<file path="config.mk">
export PLATFORM = asap7
export DESIGN_NAME = fifo_rr_write_arbiter
export DESIGN_NICKNAME = d
export VERILOG_FILES = /design/src/rtl/fifo_arb_pkg.sv /design/src/rtl/rr_priority_picker.sv /design/src/rtl/fifo_rr_write_arbiter.sv
export SDC_FILE = /design/constraint.sdc
export NUM_CORES = 1
export LEC_CHECK = 0
export ABC_AREA = 1
export BUFFER_PORTS_ARGS = -buffer_cell BUFx2_ASAP7_75t_R
export CORE_MARGIN = 1
export CORE_UTILIZATION = 40
export CORNER = BC
export CTS_CLUSTER_SIZE = 10
export DETAILED_ROUTE_END_ITERATION = 8
export GPL_ROUTABILITY_DRIVEN = 0
export PLACE_DENSITY = 0.83
export SYNTH_ARGS = -nofsm -noshare
export SYNTH_HDL_FRONTEND = slang
export SYNTH_SLANG_ARGS = --single-unit
</file>
<file path="constraint.sdc">
# times in ps, capacitances in fF
create_clock -name clk -period 240 [get_ports clk]
set_input_delay 0 -clock clk [delete_from_list [all_inputs] [get_ports clk]]
set_output_delay 0 -clock clk [all_outputs]
set_load 10 [all_outputs]
</file>
<file path="src/rtl/fifo_arb_pkg.sv">
// Shared arbitration types and the round-robin search helper.
//   arb_state_t : arbiter FSM states (IDLE, GRANT)
//   rr_pick()   : first asserted request at or above ptr, wrapping modulo num
package fifo_arb_pkg;

   typedef enum logic {IDLE, GRANT} arb_state_t;

   // The helper is sized for the widest arbiter that uses it; narrower callers zero-extend.
   localparam int unsigned RR_MAX_REQ = 8;
   localparam int unsigned RR_IDX_W   = 3;

   typedef struct packed {
      logic                found;
      logic [RR_IDX_W-1:0] idx;
   } rr_pick_t;

   // ptr must be < num. The candidate index is wrapped with a subtract, not a modulo,
   // so a non-power-of-2 requester count needs no divider.
   function automatic rr_pick_t rr_pick(input logic [RR_MAX_REQ-1:0] valid,
                                        input logic [RR_IDX_W-1:0]   ptr,
                                        input logic [RR_IDX_W:0]     num);
      rr_pick_t            res;
      logic [RR_IDX_W:0]   cand;
      res = '0;
      for (int k = 0; k < RR_MAX_REQ; k++) begin
         cand = {1'b0, ptr} + (RR_IDX_W + 1)'(k);
         if (cand >= num) begin
            cand = cand - num;
         end
         if (((RR_IDX_W + 1)'(k) < num) && !res.found && valid[cand[RR_IDX_W-1:0]]) begin
            res.found = 1'b1;
            res.idx   = cand[RR_IDX_W-1:0];
         end
      end
      return res;
   endfunction

endpackage

</file>
<file path="src/rtl/rr_priority_picker.sv">
// Combinational round-robin picker.
//   valid_i  : request vector
//   ptr_i    : index with highest priority this round
//   onehot_o : selected request as a one-hot vector
//   index_o  : selected request index
//   any_o    : at least one request is asserted
module rr_priority_picker
   import fifo_arb_pkg::*;
#(
   parameter int unsigned NUM_REQ = 4,
   localparam int unsigned IDX_W  = (NUM_REQ > 1) ? $clog2(NUM_REQ) : 1
) (
   input  logic [NUM_REQ-1:0] valid_i,
   input  logic [IDX_W-1:0]   ptr_i,
   output logic [NUM_REQ-1:0] onehot_o,
   output logic [IDX_W-1:0]   index_o,
   output logic               any_o
);

   logic [RR_MAX_REQ-1:0] valid_ext;
   rr_pick_t              pick;
   logic                  unused_idx_hi;

   always_comb begin
      valid_ext                = '0;
      valid_ext[NUM_REQ-1:0]   = valid_i;
      pick                     = rr_pick(valid_ext, RR_IDX_W'(ptr_i), (RR_IDX_W + 1)'(NUM_REQ));
      any_o                    = pick.found;
      index_o                  = pick.idx[IDX_W-1:0];
      onehot_o                 = '0;
      for (int i = 0; i < NUM_REQ; i++) begin
         onehot_o[i] = pick.found && (pick.idx == RR_IDX_W'(i));
      end
   end

   assign unused_idx_hi = ^pick.idx;

endmodule

</file>
<file path="src/rtl/fifo_rr_write_arbiter.sv">
// Round-robin arbiter sharing one sync FIFO write port between NUM_REQ packet sources.
// A grant is held until the owner's last word, or until MAX_BURST words (0 = no cap).
//   clk, rst_n            : clock, synchronous active-low reset
//   req_valid/last/data   : per-requester word stream (requester i at [i*DW +: DW])
//   req_ready             : word accepted when valid & ready on the same edge
//   fifo_full             : FIFO full flag
//   fifo_w_en, fifo_data  : FIFO write port
//   grant_id              : current / last owner
//   busy                  : a grant is active
//   burst_cut             : sticky, a grant was force-released by the burst cap
module fifo_rr_write_arbiter
   import fifo_arb_pkg::*;
#(
   parameter int unsigned NUM_REQ    = 4,
   parameter int unsigned DATA_WIDTH = 16,
   parameter int unsigned MAX_BURST  = 64,
   localparam int unsigned IDX_W     = $clog2(NUM_REQ),
   localparam int unsigned CNT_W     = (MAX_BURST > 0) ? $clog2(MAX_BURST + 1) : 1
) (
   input  logic                          clk,
   input  logic                          rst_n,
   input  logic [NUM_REQ-1:0]            req_valid,
   input  logic [NUM_REQ-1:0]            req_last,
   input  logic [NUM_REQ*DATA_WIDTH-1:0] req_data,
   output logic [NUM_REQ-1:0]            req_ready,
   input  logic                          fifo_full,
   output logic                          fifo_w_en,
   output logic [DATA_WIDTH-1:0]         fifo_data,
   output logic [IDX_W-1:0]              grant_id,
   output logic                          busy,
   output logic                          burst_cut
);

   localparam logic [IDX_W-1:0] LAST_IDX = IDX_W'(NUM_REQ - 1);
   localparam logic [CNT_W-1:0] CAP_LAST = (MAX_BURST > 0) ? CNT_W'(MAX_BURST - 1) : '0;
   localparam bit               CAP_EN   = (MAX_BURST > 0);

   arb_state_t       state_q, state_d;
   logic [IDX_W-1:0] rr_ptr_q, rr_ptr_d;
   logic [IDX_W-1:0] grant_id_q, grant_id_d;
   logic [CNT_W-1:0] burst_cnt_q, burst_cnt_d;
   logic             burst_cut_q, burst_cut_d;
   logic             busy_q, busy_d;

   logic [NUM_REQ-1:0] pick_onehot;
   logic [IDX_W-1:0]   pick_idx;
   logic               pick_any;
   logic               unused_onehot;

   logic accept;
   logic own_last;
   logic cap_hit;

   rr_priority_picker #(
      .NUM_REQ (NUM_REQ)
   ) u_picker (
      .valid_i  (req_valid),
      .ptr_i    (rr_ptr_q),
      .onehot_o (pick_onehot),
      .index_o  (pick_idx),
      .any_o    (pick_any)
   );

   assign unused_onehot = ^pick_onehot;

   // Owner-to-FIFO path is purely combinational so a granted word costs no extra cycle.
   always_comb begin
      req_ready = '0;
      fifo_w_en = 1'b0;
      fifo_data = req_data[grant_id_q*DATA_WIDTH +: DATA_WIDTH];
      if (state_q == GRANT) begin
         req_ready[grant_id_q] = !fifo_full;
         fifo_w_en             = req_valid[grant_id_q] & !fifo_full;
      end
   end

   assign accept   = fifo_w_en;
   assign own_last = req_last[grant_id_q];
   // This accepted word brings the count to MAX_BURST.
   assign cap_hit  = CAP_EN && (burst_cnt_q == CAP_LAST);

   always_comb begin
      state_d     = state_q;
      rr_ptr_d    = rr_ptr_q;
      grant_id_d  = grant_id_q;
      burst_cnt_d = burst_cnt_q;
      burst_cut_d = burst_cut_q;
      unique case (state_q)
         IDLE: begin
            if (pick_any) begin
               grant_id_d  = pick_idx;
               burst_cnt_d = '0;
               state_d     = GRANT;
            end
         end
         GRANT: begin
            if (accept) begin
               burst_cnt_d = burst_cnt_q + 1'b1;
               if (own_last || cap_hit) begin
                  state_d  = IDLE;
                  rr_ptr_d = (grant_id_q == LAST_IDX) ? '0 : grant_id_q + 1'b1;
                  // A last word landing exactly on the cap is a normal release.
                  if (!own_last) begin
                     burst_cut_d = 1'b1;
                  end
               end
            end
         end
         default: state_d = IDLE;
      endcase
      busy_d = (state_d == GRANT);
   end

   always_ff @(posedge clk) begin
      if (!rst_n) begin
         state_q     <= IDLE;
         rr_ptr_q    <= '0;
         grant_id_q  <= '0;
         burst_cnt_q <= '0;
         burst_cut_q <= 1'b0;
         busy_q      <= 1'b0;
      end else begin
         state_q     <= state_d;
         rr_ptr_q    <= rr_ptr_d;
         grant_id_q  <= grant_id_d;
         burst_cnt_q <= burst_cnt_d;
         burst_cut_q <= burst_cut_d;
         busy_q      <= busy_d;
      end
   end

   assign grant_id  = grant_id_q;
   assign busy      = busy_q;
   assign burst_cut = burst_cut_q;

endmodule

</file>
==> metrics.md <==
| Metric | Value |
|---|---|
| Routed vias | `roughly 2300` |
| Hold buffer count at CTS | `0` |
| CTS resizes | `0` |
| Crit-path leading delay family | `flip-flops` |
| Antenna Cells | `0` |
| Gr usage total | `around 8%` |
| Final Cell Area | `approximately 33 µm²` |
| CP required | `between 200 and 250 ps` |
| Largest net degree at the start of global routing | `19` |
| CP Cell Sequence | `NOR2x1 > BUFx3 > AO22x1 > AO221x1 > BUFx2` |
| Final setup vio count | `0` |
| Setup crit start | `grant_id[0]` |
| Status | `completed` |
| Clock Latency Late Sink | `~31 ps` |
| Post-placement cell area | `about 32 µm²` |
| Vias in the first global route | `2119` |
| Final setup TNS | `0 ps` |
| Highest net fanout along the worst path | `18` |
| Unique masters post-synth | `30` |
| Area Growth Syn to Fin | `34.1%` |
| Register share of total power | `19.6%` |
| Final max-slew violation count | `0` |
| Psw | `0.306 mW` |
| Bufs and invs on worst path | `2` |
| IO Port Bufs | `99` |
| Post-synth net total | `between 200 and 300` |
| Residual DRC | `0` |
| Vias/cell | `roughly 6.2` |
| CTS clk-pin slew, worst paths | `19 ps` |
| Crit Reg-Reg Startpoint | `rr_ptr_q[0]` |
| CP Capture Type | `output port` |
| Max cap viols | `0` |
| Initial Util | `41.4%` |
| Syn. warnings | `1` |
| Switching Share | `55.8%` |
| Routed Antenna Nets | `0` |
| Number of iterations in the first detailed-routing pass | `4` |
| Max VDD drop | `roughly 0.0035 V` |
| CTS Buf Count | `3` |
| Period utilization | `between 90% and 100%` |
| Flop-to-flop setup slack | `about 30 ps` |
| Least-Margin Pin Slew | `about 97 ps` |
| Register bit total from synthesis | `13` |
| R2R Path End | `burst_cnt_q[6]` |
| Crit Path Class | `reg -> out` |
| Proportion of layout cells with a drive suffix above 1 | `between 40% and 50%` |
| # IOs | `100` |
| CTS tree | `built` |
| Hold path start | `rst_n` |
| Congestion Overflow GR | `0` |
| Layout Nets | `385` |
| Count of routing violations after the opening detailed-route iteration | `a little under 80` |
| Max incr delay on CP | `just under 70 ps` |
| Clock H-tree levels | `1` |
| Postcts setup bufs | `0` |
| Critical-path top delay cell | `DFFHQNx1` |
| Syn Area/Cell | `between 0.1 and 0.15 µm²` |
| Chip width | `9.80 µm` |
| Max Fclk | `4.38 GHz` |
| First-pass GRT wire length | `1.04 mm` |
| CP Data Arrival Time | `about 230 ps` |
| Sequential area share after synthesis | `between 15 and 20%` |
| Root buffer cell | `BUFx2` |
| R2R depth | `9` |
| Core area | `slightly below 60 µm²` |
| Post-DP HPWL | `approximately 570 µm` |
| Die Ht | `between 9 and 10 µm` |
| Unrepaired setup endpoints after global routing | `false` |
| Die Area | `96.1 µm²` |
| Cell Pwr Density | `approximately 17000 nW/µm²` |
| Slew headroom | `69.8%` |
| Worst setup path end | `fifo_data[4]` |
| Skew final | `between 2 and 2.5 ps` |
| Routed WL per cell | `around 1.8 µm` |
| Post-synthesis cell area | `between 20 and 25 µm²` |
| Clk sinks | `13` |
| CTS Buffer Depth | `2` |
| Pint | `roughly 0.24 mW` |
| Clock share of power | `9.2%` |
| Crit path depth | `5` |
| CP Launch Type | `flop` |
| # rows | `28` |
| Final hold vios | `0` |
| Cells after synthesis | `between 200 and 250` |
| Min-Delay Path Class | `in -> reg` |
| Combinational share of power | `slightly above 70%` |
| Leak pwr | `approximately 19 nW` |
| Final Critical Period | `228 ps` |
| Routed wire length | `653 µm` |
## state kept, by name (all words and copies together) (netlist names)
register	count
rr_ptr_q	2
grant_id	2
busy	1
burst_cnt_q	7
burst_cut	1
## cells in the final DEF, fill, tap and decap left out, drive strengths merged
master	Yosys	layout
NAND2	39	39
AOI22	2	2
AO22	16	16
INV	30	30
AND3	1	1
BUF	13	111
XOR2	1	1
OAI21	15	15
XNOR2	1	1
DFFHQN	13	13
NAND3	8	8
NOR2	21	21
AO21	11	11
AND2	5	5
AO221	16	16
OR2	1	1
AOI21	15	15
OAI22	2	2
AOI211	1	1
## cell type report
class                      count  area (µm²)
fill                         341        26.1
sequential                    13        3.79
timing repair buffer         107        7.92
tap                           56        1.63
clock buffer                   4       0.292
multi-input combinational    155        17.5
inverter                      30        1.55
## synth_stat cells, drive strengths merged
library cell / count / area (µm²)
INV: 30 / 1.55
AO21: 11 / 0.977
AOI211: 1 / 0.175
AND2: 5 / 0.437
AO221: 16 / 2.33
AOI22: 2 / 0.292
BUF: 13 / 1.55
OR2: 1 / 0.117
NAND2: 39 / 3.65
NOR2: 21 / 1.90
XOR2: 1 / 0.175
AO22: 16 / 2.10
AOI21: 15 / 1.75
XNOR2: 1 / 0.160
NAND3: 8 / 1.28
OAI22: 2 / 0.292
AND3: 1 / 0.0875
DFFHQN: 13 / 3.79
OAI21: 15 / 1.75
## power by group through the flow
stage / logic [mW] / registers [mW] / clock network, mW
3_3_place_gp: 0.389 / 0.110 / 0
3_5_place_dp: 0.391 / 0.110 / 0
2_1_floorplan: 0.331 / 0.0980 / 0
4_1_cts: 0.391 / 0.107 / 0.0509
6_report: 0.391 / 0.107 / 0.0505
5_1_grt: 0.402 / 0.108 / 0.0531
## metal layers
metal  track usage [%]  vias to the layer above  routed length [µm]
M4                3.73                       14                 125
M7                   0                        -                   0
M1                   -                      923                   -
M2                18.9                     1157                 240
M6                   0                        0                   0
M3                15.3                      167                 272
M5                1.75                        0                  15
## cells by family after synthesis
logic type                share of synthesized area, %
AOI/OAI and AO/OA                                 39.7
and+or+nand+nor                                   30.7
buffers and inverters                             12.7
DFF                                               15.6
xor gates and xnor gates                          1.38
## tightest hold or removal path, cell delays in order
cell and delay (ps):
BUFx2 10, INVx1 30, AOI21x1 11
## through the flow
stage          hold slack [ps]  worst slack (ps)  power (mW)  std cells  utilization (%)
2_1_floorplan             17.2              49.2       0.429        211                -
3_3_place_gp              36.5              33.4       0.500        361             55.0
3_5_place_dp              37.1              28.6       0.501        361             55.0
4_1_cts                   8.74              11.9       0.550        365             55.5
5_1_grt                   11.1              4.02       0.563        365             55.5
6_report                  8.48              11.8       0.548        365             55.5
## how the worst min path moves through the flow
stage / slack (ps) / depth (start not counted) / to
finish: 8 / 3 / rr_ptr_q[0]
global route: 11 / 3 / rr_ptr_q[0]
CTS: 9 / 3 / burst_cnt_q[2]
detailed placement: 37 / 1 / burst_cut
global placement: 36 / 1 / burst_cut
floorplan: 17 / 3 / burst_cnt_q[5]
(Power assumes the default switching activity.)
